[src/rtl/upcntr_seq.sv]
// Sequencer for the 2-bit up-counter: clear, then N increment pulses spaced by a gap, then done.
// Optional stall input enabled by defining UPCNTR_SEQ_PAUSE_EN.
module upcntr_seq #(
  parameter int CNT_W  = 2,
  parameter int STEP_W = 8,
  parameter int GAP_W  = 4
) (
  input  logic              clk,
  input  logic              reset,
`ifdef UPCNTR_SEQ_PAUSE_EN
  input  logic              pause,
`endif
  input  logic              start,
  input  logic [STEP_W-1:0] num_steps,
  input  logic [GAP_W-1:0]  gap,
  input  logic              abort,
  output logic              inc,
  output logic              cnt_clr,
  output logic              busy,
  output logic              done,
  output logic [STEP_W-1:0] steps_done,
  output logic [CNT_W-1:0]  cnt_mirror
);

  typedef enum logic [2:0] {
    S_IDLE = 3'd0,
    S_CLR  = 3'd1,
    S_RUN  = 3'd2,
    S_GAP  = 3'd3,
    S_DONE = 3'd4
  } state_t;

  state_t              state_r, next_s;
  logic [STEP_W-1:0]   num_r, steps_r;
  logic [GAP_W-1:0]    gap_r, gcnt_r;
  logic [CNT_W-1:0]    mirror_r;
  logic                inc_r, cnt_clr_r, busy_r, done_r;
  logic                pause_s, kill_s, hold_s;
  logic                accept_s, fire_s, load_s, dec_s;

`ifdef UPCNTR_SEQ_PAUSE_EN
  assign pause_s = pause;
`else
  assign pause_s = 1'b0;
`endif

  assign kill_s = abort && (state_r != S_IDLE);
  assign hold_s = pause_s && ((state_r == S_RUN) || (state_r == S_GAP));

  // Next-state and per-cycle action strobes; abort beats pause, pause beats sequencing.
  always_comb begin
    next_s   = state_r;
    accept_s = 1'b0;
    fire_s   = 1'b0;
    load_s   = 1'b0;
    dec_s    = 1'b0;
    if (kill_s) begin
      next_s = S_IDLE;
    end else if (hold_s) begin
      next_s = state_r;
    end else begin
      case (state_r)
        S_IDLE: begin
          if (start) begin
            accept_s = 1'b1;
            if (num_steps == '0) begin
              next_s = S_DONE;
            end else begin
              next_s = S_CLR;
            end
          end else begin
            next_s = S_IDLE;
          end
        end
        S_CLR: begin
          next_s = S_RUN;
          fire_s = 1'b1;
        end
        S_RUN: begin
          if (steps_r == num_r) begin
            next_s = S_DONE;
          end else if (gap_r == '0) begin
            next_s = S_RUN;
            fire_s = 1'b1;
          end else begin
            next_s = S_GAP;
            load_s = 1'b1;
          end
        end
        // gcnt_r is never zero here: GAP is only entered with a non-zero load
        S_GAP: begin
          if (gcnt_r == GAP_W'(1)) begin
            next_s = S_RUN;
            fire_s = 1'b1;
          end else begin
            next_s = S_GAP;
            dec_s  = 1'b1;
          end
        end
        S_DONE: begin
          next_s = S_IDLE;
        end
        default: begin
          next_s = S_IDLE;
        end
      endcase
    end
  end

  // State register and registered pulse/status outputs, aligned with the state they describe.
  always_ff @(posedge clk or negedge reset) begin
    if (!reset) begin
      state_r   <= S_IDLE;
      inc_r     <= 1'b0;
      cnt_clr_r <= 1'b0;
      busy_r    <= 1'b0;
      done_r    <= 1'b0;
    end else begin
      state_r   <= next_s;
      inc_r     <= fire_s;
      cnt_clr_r <= (next_s == S_CLR);
      busy_r    <= (next_s != S_IDLE);
      done_r    <= (next_s == S_DONE);
    end
  end

  // Operation parameters, gap countdown, progress count and shadow counter value.
  always_ff @(posedge clk or negedge reset) begin
    if (!reset) begin
      num_r    <= '0;
      gap_r    <= '0;
      gcnt_r   <= '0;
      steps_r  <= '0;
      mirror_r <= '0;
    end else begin
      if (accept_s) begin
        num_r   <= num_steps;
        gap_r   <= gap;
        steps_r <= '0;
      end else if (fire_s) begin
        steps_r <= steps_r + STEP_W'(1);
      end else begin
        steps_r <= steps_r;
      end
      if (next_s == S_CLR) begin
        mirror_r <= '0;
      end else if (fire_s) begin
        mirror_r <= mirror_r + CNT_W'(1);
      end else begin
        mirror_r <= mirror_r;
      end
      if (load_s) begin
        gcnt_r <= gap_r;
      end else if (dec_s) begin
        gcnt_r <= gcnt_r - GAP_W'(1);
      end else begin
        gcnt_r <= gcnt_r;
      end
    end
  end

  assign inc        = inc_r;
  assign cnt_clr    = cnt_clr_r;
  assign busy       = busy_r;
  assign done       = done_r;
  assign steps_done = steps_r;
  assign cnt_mirror = mirror_r;

endmodule

[config.mk]
export PLATFORM = ihp-sg13g2
export DESIGN_NAME = upcntr_seq
export DESIGN_NICKNAME = d
export VERILOG_FILES = /design/src/rtl/upcntr_seq.sv
export SDC_FILE = /design/constraint.sdc
export NUM_CORES = 1
export LEC_CHECK = 0
export BUFFER_PORTS_ARGS = -buffer_cell sg13g2_buf_2
export CAP_MARGIN = 15
export CORE_MARGIN = 22
export CORE_UTILIZATION = 48
export CTS_CLUSTER_DIAMETER = 40
export CTS_CLUSTER_SIZE = 7
export DETAILED_ROUTE_END_ITERATION = 8
export PLACE_DENSITY_LB_ADDON = 0.1
export SETUP_SLACK_MARGIN = 0.05
export SLEW_MARGIN = 10
export SYNTH_ARGS = -nofsm -noshare
export SYNTH_HDL_FRONTEND = slang
export SYNTH_SLANG_ARGS = --single-unit
[constraint.sdc]
create_clock -name clk -period 2.86 [get_ports clk]
set_input_delay 0.143 -clock clk [delete_from_list [all_inputs] [get_ports clk]]
set_output_delay 0.143 -clock clk [all_outputs]
set_load 0.01 [all_outputs]
* Word-level counts from Yosys, hierarchy flattened
Index checks and enable logic that the tools add are counted.
Storage, ports and cells: memories 0, bits in latches 0, bits of input ports 16, logic and storage cells 57, RAM bits 0, register bits after elaboration 33, output and inout port bits 14, memory bits (read-only) 0
Operators by class: bitwise gates (word level) 0, reductions and logical operators 9, shift-type cells 0, multipliers 0, eq/ne operators 7, mux-type cells 28, add/subtract/negate cells 3, div/mod/pow operators 0, order comparisons 0
Operators with widths (count):
- $mux W1 | 16
- $mux W8 | 2
- $mux W3 | 4
- $pmux W3 S4 | 1
- $add A8 B1 Y8 const B | 1
- $eq A8 B8 Y1 | 1
- $logic_not A8 Y1 | 1
- $mux W4 | 2
- $eq A3 B1 Y1 const B | 2
- $eq A3 B2 Y1 const B | 2
- $reduce_bool A2 Y1 | 3
- $reduce_bool A3 Y1 | 2
- $eq A4 B1 Y1 const B | 1
- $logic_not A4 Y1 | 1
- $mux W2 | 2
- $sub A4 B1 Y4 const B | 1
- $eq A3 B3 Y1 const B | 1
- $logic_not A3 Y1 | 1
- $pmux W1 S3 | 1
- $add A2 B1 Y2 const B | 1
- $logic_and A1 B1 Y1 | 1

* Logic depth before layout (Yosys ltp)
Gate-level depths: netlist of run 1.
depth in word-level cells 7, depth in mapped cells 6, gate-level depth less buffers 5

* Least setup slack after synthesis of run 1
OpenSTA, ideal clock, no wires.
kind flip-flop to flip-flop, start register steps_r[0], in the netlist steps_done[0], end register steps_r[4], in the netlist steps_done[4], setup slack 1.711 ns, cell stages (with the launch flop) 6, buffers on the path 0, data arrival time 1.027 ns, cell sequence dfrbpq_1 -> xor2_1 -> nor4_2 -> a21oi_1 -> o21ai_1 -> mux2_1
On the way: longest elaborated chain between the ends 5, elaborated cells on any way between the ends 8
RTL lines:
- from (decl) | RTL line 34 | logic [STEP_W-1:0] num_r, steps_r;
- from (signal assigned) | RTL line 141 | steps_r <= steps_r + STEP_W'(1);
- from (signal assigned) | RTL line 143 | steps_r <= steps_r;
- $eq A8 B8 Y1 | RTL line 80 | if (steps_r == num_r) begin
- $mux W1 | RTL line 80
- $pmux W1 S3 | RTL line 62 | case (state_r)
- $mux W1 | RTL line 57 | if (kill_s) begin
- $reduce_bool A2 Y1 (no source line)
Several ways; a longest one is shown, not always the timed one. The select of a mux whose other input is x is not followed. A chain may end at the register's enable or synchronous reset.

* Worst setup path in the final report of run 1
start register steps_r[0], in the netlist steps_done[0], end register steps_r[2], in the netlist steps_done[2]
The elaborated chain is that of the path after synthesis.

==> impl_metrics.tcl, run 1 <==
set metrics [dict create \
    final_util_pct 56.7 \
    pwr-share-seq_pct 61.8 \
    cts_made_buffers 9 \
    clk_pin_slew_ns 0.04 \
    num_rows 20 \
    routabilityCongestion 0.516 \
    max-cap-violations 0 \
    top_layer "Metal4" \
    metal3_length_um 2190 \
    nNetsFinal 208 \
    syn_nets 166 \
    rsz0062_at_grt "false" \
    worst_slack_ns 1.46 \
    power.switching_mw 0.368 \
    wl_metal4_um 103 \
    hold_viol 0 \
    antenna-diode-count 0 \
    grt-ovfl-total 0 \
    synth-seq-cells 32 \
    dr.first_iter.drc_count 115 \
    avgSynthCellArea_um2 19.8 \
    antenna_left 0 \
    cts_setup_buffers 0 \
    status "complete, no violations" \
    tns_ns 0 \
    drt-metal2-wl_um 3340 \
    end_kind "register" \
    slew_viol_final 0 \
    ff2ff_setup_slack_ns 1.46 \
    cts-root-buf "buf_4" \
    fp.dieH_um 123 \
    yosysWarnings 1 \
    r2r-end "steps_done[2]" \
    syn_inst 150 \
    cts_max_level 3 \
    ys_types 30 \
    p_int_mw 1.14 \
    drv_fanout 0 \
    die_x_um 123 \
    antenna_found_initial 0 \
    track_usage_pct 5.39 \
    dp_hpwl_um 4390 \
    cts_sinks 32 \
    syn_area_um2 2960 \
    crit_type "register to register" \
    routed_wl_um 5640 \
    hold_end "gap_r[3]" \
    core_area_um2 5910 \
    worstMarginPinSlew_ns 0.299 \
    grt_pass1_vias 1269 \
    final-setup-viol-count 0 \
    clk_latency_ns 0.22 \
    dieArea_um2 15000 \
    power_frac_comb_pct 23.8 \
    final_common_cell "dfrbpq_1" \
    dp_slack_ns 1.48 \
    crit_arrival_ns 1.51 \
    clock_skew_ns 0.00313 \
    final_cell_mix "dfrbpq_1 (32), buf_2 (29), mux2_1 (19)" \
    critPathMaxFanout 8 \
    dr.pass1.iters 4 \
    vias 1245 \
    finalCritPeriodShare_pct 49.1 \
    cts_resized 0 \
    r2r-start "steps_done[0]" \
    max_freq_ghz 0.712 \
    grt_pass1_wl_um 8820 \
    drc 0 \
    io_buffers 29 \
    slew_headroom_pct 88.1 \
    setup.worst_path.start_class "register" \
    clk_path_buf_depth 2 \
    hp-class "primary input to register" \
    required_ns 2.96 \
    synth.yosys.seq_area_share_pct 52.9 \
    vdd_drop_max_v 0.00239 \
    worstHoldPathCells 2 \
    finalCriticalPeriod_ns 1.40 \
    area_delta_synth_final_pct 13.2 \
    reg2reg_depth 5 \
    grt_start_max_net_pins 9 \
    start_util_pct 50.1 \
    p_leak_nw 177 \
    drive_gt1_share_pct 25.3 \
    hp-start "gap[3]" \
    detail_route.wl_per_cell_um 29.7 \
    n_tap_cell 0 \
    switching_share_pct 24.4 \
    viasPerCell 6.55 \
    ios 30 \
    cts_tree "done" \
    power_frac_clock_pct 14.4 \
    powerDensity_nw_per_um2 448 \
    cts_hold_buf 0 \
]
==> kinds of logic (layout without fill, tap and decap cells) <==
family / Yosys count / in the layout / synth area share [%]
AOI/OAI and AO/OA: 22 / 22 / 8.38
muxes: 19 / 19 / 11.6
buffers and inverters: 9 / 49 / 2.51
and+or+nand+nor: 57 / 57 / 19.2
DFF: 32 / 32 / 52.9
xor gates and xnor gates: 11 / 11 / 5.39
==> metrics by stage <==
stage | hold WS, ns | cell area (um^2) | cells | power, mW
CTS | 0.103 | 3350 | 190 | 1.51
global route | 0.100 | 3350 | 190 | 1.58
floorplan | 0.240 | 2960 | 150 | 1.17
detailed placement | 0.310 | 3220 | 181 | 1.30
finish | 0.110 | 3350 | 190 | 1.50
global placement | 0.304 | 3220 | 181 | 1.27
==> flip-flops by register name, summed over array words and instances (netlist names) <==
signal and cells:
inc 1, gap_r 4, cnt_mirror 2, gcnt_r 4
done 1, steps_done 8, busy 1, state_r 2
cnt_clr 1, num_r 8
==> critical path, stage by stage (launching register included) <==
cell and delay, ns:
dfrbpq_1 0.28, xor2_1 0.13, nor4_2 0.30, a21oi_1 0.22
nor3_2 0.20, a21o_1 0.16
==> cell type report <==
cell class	instances	area (um^2)
fill	321	2560
inverter	5	27.2
multi-input combinational	109	1320
sequential	32	1570
clock buffer	9	131
timing repair buffer	35	307
==> how the worst max path moves through the flow <==
stage,from,slack (ns),endpoint
CTS,steps_done[0],1.47,steps_done[2]
floorplan,steps_done[0],1.71,steps_done[4]
global placement,steps_done[0],1.59,steps_done[4]
global route,steps_done[0],1.39,steps_done[2]
finish,steps_done[0],1.46,steps_done[2]
detailed placement,steps_done[0],1.48,steps_done[2]
==> cells in the mapped netlist (all sizes together) <==
master | n | area (um^2)
dfrbpq | 32 | 1570
mux2 | 19 | 345
nand3 | 12 | 109
xor2 | 10 | 145
a21o | 8 | 102
nand2 | 8 | 68.9
a21oi | 7 | 79.8
nor2 | 7 | 50.8
nor4 | 6 | 87.1
and2 | 5 | 45.4
inv | 5 | 27.2
nor3 | 5 | 52.6
o21ai | 5 | 45.4
buf | 4 | 47.2
nand2b | 3 | 27.2
nand4 | 3 | 32.7
a22oi | 2 | 21.7
and3 | 2 | 25.4
nor2b | 2 | 18.1
and4 | 1 | 16.3
or2 | 1 | 9.07
or3 | 1 | 12.7
or4 | 1 | 14.5
xnor2 | 1 | 14.5
==> per-layer routing <==
metal	up-vias	GRT usage, %
Metal5	-	0
Metal4	0	0
Metal3	33	7.27
Metal2	570	15.3
Metal1	642	-
==> power groups by stage <==
stage / clock network [mW] / registers, mW / logic (mW)
2_1_floorplan: 0 / 0.914 / 0.255
3_3_place_gp: 0 / 0.929 / 0.345
3_5_place_dp: 0 / 0.937 / 0.358
4_1_cts: 0.223 / 0.929 / 0.362
5_1_grt: 0.242 / 0.945 / 0.391
6_report: 0.217 / 0.929 / 0.358
Note: power is estimated with default switching activity, not from simulation.
==> inputs of run 2 (changes only) <==
==> constraint.sdc (replaced) <==
create_clock -name clk -period 1.4 [get_ports clk]
set_input_delay 0.07 -clock clk [delete_from_list [all_inputs] [get_ports clk]]
set_output_delay 0.07 -clock clk [all_outputs]
set_load 0.01 [all_outputs]
==> run 2 against run 1 <==
  * Total power grew 100%
  * Setup slack lost 1.3 ns
  * Global-route usage shrank 0.17 points
  * Worst hold slack lost 0.067 ns
  * Utilization grew 0.55 points
  * Clock-buffer cell count is the same
  * Register-to-register slack lost 1.3 ns
  * Clock power grew 100%
  * Critical path depth grew 1
  * Non-clock buffer count grew 4
  * Wire length shrank 5.5%
  * Largest cell class unchanged
  * Largest power group unchanged
==> impl_metrics.tcl, run 2 (synthesized netlist as in run 1, its figures left out) <==
set metrics [dict create \
    crit_family "simple AND/OR/NAND/NOR gates" \
    n_tap_cell 0 \
    cts_tree "done" \
    crit_arrival_ns 1.31 \
    track_usage_pct 5.23 \
    clk_path_buf_depth 2 \
    grt_pass1_wl_um 8550 \
    routed_wl_um 5330 \
    cts_max_level 3 \
    r2r-start "steps_done[6]" \
    hp-class "primary input to register" \
    final_cell_mix "dfrbpq_1 (32), buf_2 (31), mux2_1 (19)" \
    slew_viol_final 0 \
    max-cap-violations 0 \
    antenna_found_initial 0 \
    antenna-diode-count 0 \
    finalCritPeriodShare_pct 86.4 \
    clock_skew_ns 0.00453 \
    dr.pass1.iters 4 \
    grt_pass1_vias 1292 \
    wl_metal4_um 69 \
    tns_ns 0 \
    grt_start_max_net_pins 9 \
    p_leak_nw 175 \
    die_x_um 123 \
    cts-root-buf "buf_4" \
    fillers 331 \
    dr.first_iter.drc_count 47 \
    path_cells "xor2_1 -> nor4_2 -> buf_1 -> nand2_2 -> nand3_1 -> mux2_1" \
    io_buffers 29 \
    metal3_length_um 2180 \
    vdd_drop_max_v 0.00844 \
    start_util_pct 50.1 \
    crit_start "steps_done[6]" \
    setup.worst_path.start_class "register" \
    hold_viol 0 \
    area_delta_synth_final_pct 14.3 \
    grt_use_metal3_pct 7.48 \
    nNetsFinal 212 \
    final-setup-viol-count 0 \
    cts_made_buffers 9 \
    worstMarginPinSlew_ns 0.233 \
    antenna_left 0 \
    fp.dieH_um 123 \
    cts_hold_buf 0 \
    num_rows 20 \
    routabilityCongestion 0.518 \
    drive_gt1_share_pct 25.8 \
    viasPerCell 6.28 \
    core_area_um2 5910 \
    powerDensity_nw_per_um2 907 \
    ios 30 \
    timing.hold.ws_ns 0.0433 \
    dieArea_um2 15000 \
    hp-start "gap[0]" \
    critPathMaxFanout 5 \
    slew_headroom_pct 90.7 \
    drc 0 \
    slowest_stage "dfrbpq_1" \
    detail_route.wl_per_cell_um 27.5 \
    drt-metal2-wl_um 3080 \
    required_ns 1.50 \
    grt-ovfl-total 0 \
    dp_hpwl_um 4210 \
    status "complete, no violations" \
    clk_pin_slew_ns 0.04 \
    use_metal2_pct 14.3 \
    crit_type "register to register" \
    cp_slowest_stage_delay_ns 0.23 \
    vias 1218 \
    end_kind "register" \
    clk_latency_ns 0.22 \
    cp_num_buf_inv 1 \
    final_common_cell "dfrbpq_1" \
    cts_sinks 32 \
    use_metal4_pct 0 \
    drv_fanout 0 \
    finalCriticalPeriod_ns 1.21 \
    rsz0062_at_grt "false" \
    top_usage_layer "Metal2" \
    max_freq_ghz 0.826 \
]
[run 2: cell types whose count changed in the layout (fill, tap and decap cells not counted)]
cell   before  now
buf_1       6    8
buf_2      29   31
[run 2: power by group]
part	switching (mW)	internal (mW)
clock	0.209	0.234
combinational	0.362	0.397
sequential	0.168	1.70
total	0.739	2.34
[run 2: final cells by class]
type                            count  area, um^2  area share (%)
Timing Repair Buffer               39         339            10.0
Clock buffer                        9         131            3.86
Sequential cell                    32        1570            46.3
Inverter                            5        27.2           0.803
Multi-Input combinational cell    109        1320            39.0
[run 2: repair_timing]
item	in CTS	in global routing
endpoints found under the setup margin	0	8
setup buffers	0	1
gates resized for setup	0	0
[run 2: worst paths after layout]
check | to | slack (ns) | depth (start not counted)
setup reg to reg | gcnt_r[3] | 0.19 | 6
max in group asynchronous | gap_r[3] | 0.92 | 3
hold / removal | gap_r[0] | 0.04 | 2
min in group asynchronous | inc | 0.09 | 1
hold reg to reg | cnt_mirror[1] | 0.31 | 2
setup / recovery | gcnt_r[3] | 0.19 | 6
[run 2: stage by stage]
stage	instances	util [%]	area, um^2	total power, mW	worst slack [ns]
6_report	194	57.3	3390	3.07	0.190
2_1_floorplan	150	-	2960	2.39	0.251
4_1_cts	193	57.1	3380	3.09	0.0886
3_5_place_dp	184	54.9	3250	2.65	0.105
3_3_place_gp	184	54.9	3250	2.62	0.149
5_1_grt	194	57.3	3390	3.23	0.129
[run 2: metal layers]
metal / share of wire, % / up-vias
Metal3: 41 / 14
Metal4: 1.3 / 0
Metal5: 0 / -
Metal2: 58 / 553
Metal1: - / 651
==> inputs of run 3 (changes only) <==
--- a/config.mk
+++ b/config.mk
@@ -5,8 +5,10 @@
 export SDC_FILE = /design/constraint.sdc
 export NUM_CORES = 1
 export LEC_CHECK = 0
+export ABC_AREA = 1
 export BUFFER_PORTS_ARGS = -buffer_cell sg13g2_buf_2
 export CAP_MARGIN = 15
+export CORE_ASPECT_RATIO = 0.75
 export CORE_MARGIN = 22
 export CORE_UTILIZATION = 48
 export CTS_CLUSTER_DIAMETER = 40
==> run 3 against run 2 <==
  * Non-clock buffer count is 6 higher
  * Clock-buffer cell count stayed put
  * Synthesized cell count is 23% higher
  * Area after synthesis is 5.3% higher
  * Via count is 8.3% higher
  * Sequential power is 4% lower
  * Fmax is 0.50% higher
  * Largest cell class unchanged
  * Highest routed layer unchanged
==> impl_metrics.tcl, run 3 <==
set metrics [dict create \
    yosysMostFrequentCell "dfrbpq_1" \
    syn_area_um2 3120 \
    dieArea_um2 15600 \
    hp-class "primary input to register" \
    drc 0 \
    drv_fanout 0 \
    avgSynthCellArea_um2 17.0 \
    cts-root-buf "buf_4" \
    vias 1319 \
    rsz0062_at_grt "false" \
    start_util_pct 49.5 \
    critPathMaxFanout 8 \
    finalCriticalPeriod_ns 1.20 \
    yosysWarnings 1 \
    clk_pin_slew_ns 0.04 \
    slew_headroom_pct 90.6 \
    cts_max_level 3 \
    n_tap_cell 0 \
    ios 30 \
    drive_gt1_share_pct 33.0 \
    fillers 364 \
    routed_wl_um 5550 \
    crit_arrival_ns 1.31 \
    detail_route.wl_per_cell_um 23.8 \
    routabilityCongestion 0.516 \
    clk_path_buf_depth 2 \
    final-setup-viol-count 0 \
    grt-ovfl-total 0 \
    worstMarginPinSlew_ns 0.235 \
    io_buffers 29 \
    grt_pass1_wl_um 8990 \
    dr.first_iter.drc_count 50 \
    cts_setup_buffers 0 \
    viasPerCell 5.66 \
    synthFlopType "dfrbpq_1" \
    cts_tree "done" \
    clk_latency_ns 0.22 \
    antenna_found_initial 0 \
    die_x_um 137 \
    end_kind "register" \
    status "complete, no violations" \
    totalPowerFinal_mw 3.02 \
    netlist_top_cells_area "dfrbpq_1 (50%), nand2_2 (7.7%), xnor2_1 (6.0%)" \
    max_freq_ghz 0.831 \
    vdd_drop_max_v 0.00920 \
    max-cap-violations 0 \
    ff2ff_setup_slack_ns 0.20 \
    antenna-diode-count 0 \
    ys_types 27 \
    worst_slack_ns 0.196 \
    final_area_um2 3560 \
    syn_nets 200 \
    clock_skew_ns 0.00623 \
    yosysTopAreaCell "dfrbpq_1" \
    track_usage_pct 5.42 \
    synth-seq-cells 32 \
    nNetsFinal 251 \
    powerDensity_nw_per_um2 849 \
    required_ns 1.50 \
    dp_hpwl_um 4490 \
    finalCritPeriodShare_pct 86.0 \
    tns_ns 0 \
    cts_resized 0 \
    synthTopCellsByCount "dfrbpq_1 (32), nand2_2 (22), nand2_1 (20)" \
    grt_pass1_vias 1437 \
    area_delta_synth_final_pct 13.9 \
    multi_input_area_um2 1360 \
    cts_hold_buf 0 \
    p_leak_nw 186 \
    crit_type "register to register" \
    grt_start_max_net_pins 9 \
    timing.hold.ws_ns 0.0204 \
    synth.yosys.seq_area_share_pct 50.2 \
    fp.dieH_um 114 \
    final_common_cell "dfrbpq_1" \
    cts_made_buffers 9 \
    slew_viol_final 0 \
    final_cell_mix "dfrbpq_1 (32), buf_2 (30), nand2_2 (22)" \
    dpl_cell_area_um2 3430 \
    hold_viol 0 \
    core_area_um2 6300 \
    antenna_left 0 \
    setup.worst_path.start_class "register" \
    syn_inst 184 \
    dr.pass1.iters 4 \
    dp_slack_ns 0.203 \
    layout.area.seq_um2 1570 \
    cts_sinks 32 \
    synth_top_area_share_pct 50.2 \
    num_rows 18 \
]
## run 3: path summary, 6_finish.rpt
| path | start | endpoint | cells past startpoint |
|---|---|---|---|
| min in group asynchronous | reset | state_r[0] | 1 |
| max in group asynchronous | reset | num_r[5] | 3 |
| min | gap[2] | gap_r[2] | 3 |
| min reg2reg | num_r[4] | num_r[4] | 2 |
| max | steps_done[3] | steps_done[0] | 8 |
| max reg2reg | steps_done[3] | steps_done[0] | 8 |
## run 3: logic make-up after synthesis
| group | count (synthesis) | synth area share (%) |
|---|---|---|
| AOI/OAI and AO/OA | 15 | 4.47 |
| muxes | 5 | 2.91 |
| DFF | 32 | 50.2 |
| buffers and inverters | 24 | 6.22 |
| and+or+nand+nor | 91 | 28.3 |
| xor gates and xnor gates | 17 | 7.90 |
## run 3: metal layers
layer	routed length [um]	up-vias	global-route usage, %
Metal5	0	-	0
Metal4	78	0	0
Metal3	2720	13	9.17
Metal2	2750	589	13.1
Metal1	-	717	-
## run 3: worst max-delay path, cell delays in order, from the launching register on
cell      delay, ns
dfrbpq_1       0.25
xnor2_1        0.12
nand2_1        0.08
nor2_2         0.08
nand2_2        0.07
nand3_1        0.09
buf_1          0.18
nand4_1        0.15
nand2_2        0.05
## run 3: area by class of cell
class,count,share of cell area (%)
inverters,19,3.06
flip-flops and latches,32,44.1
clock buffers,9,3.67
multi-input cells,128,38.3
repair buffers,45,10.9
## run 3: report_power, final
group	switching [mW]	total [mW]	internal (mW)
combinational	0.421	0.780	0.359
sequential	0.136	1.80	1.67
clock	0.202	0.437	0.234
total	0.759	3.02	2.26
## run 3: per-stage QoR
step / std cells / util, %
2_1_floorplan: 184 / -
3_3_place_gp: 224 / 54.3
3_5_place_dp: 224 / 54.3
4_1_cts: 233 / 56.4
5_1_grt: 233 / 56.4
6_report: 233 / 56.4
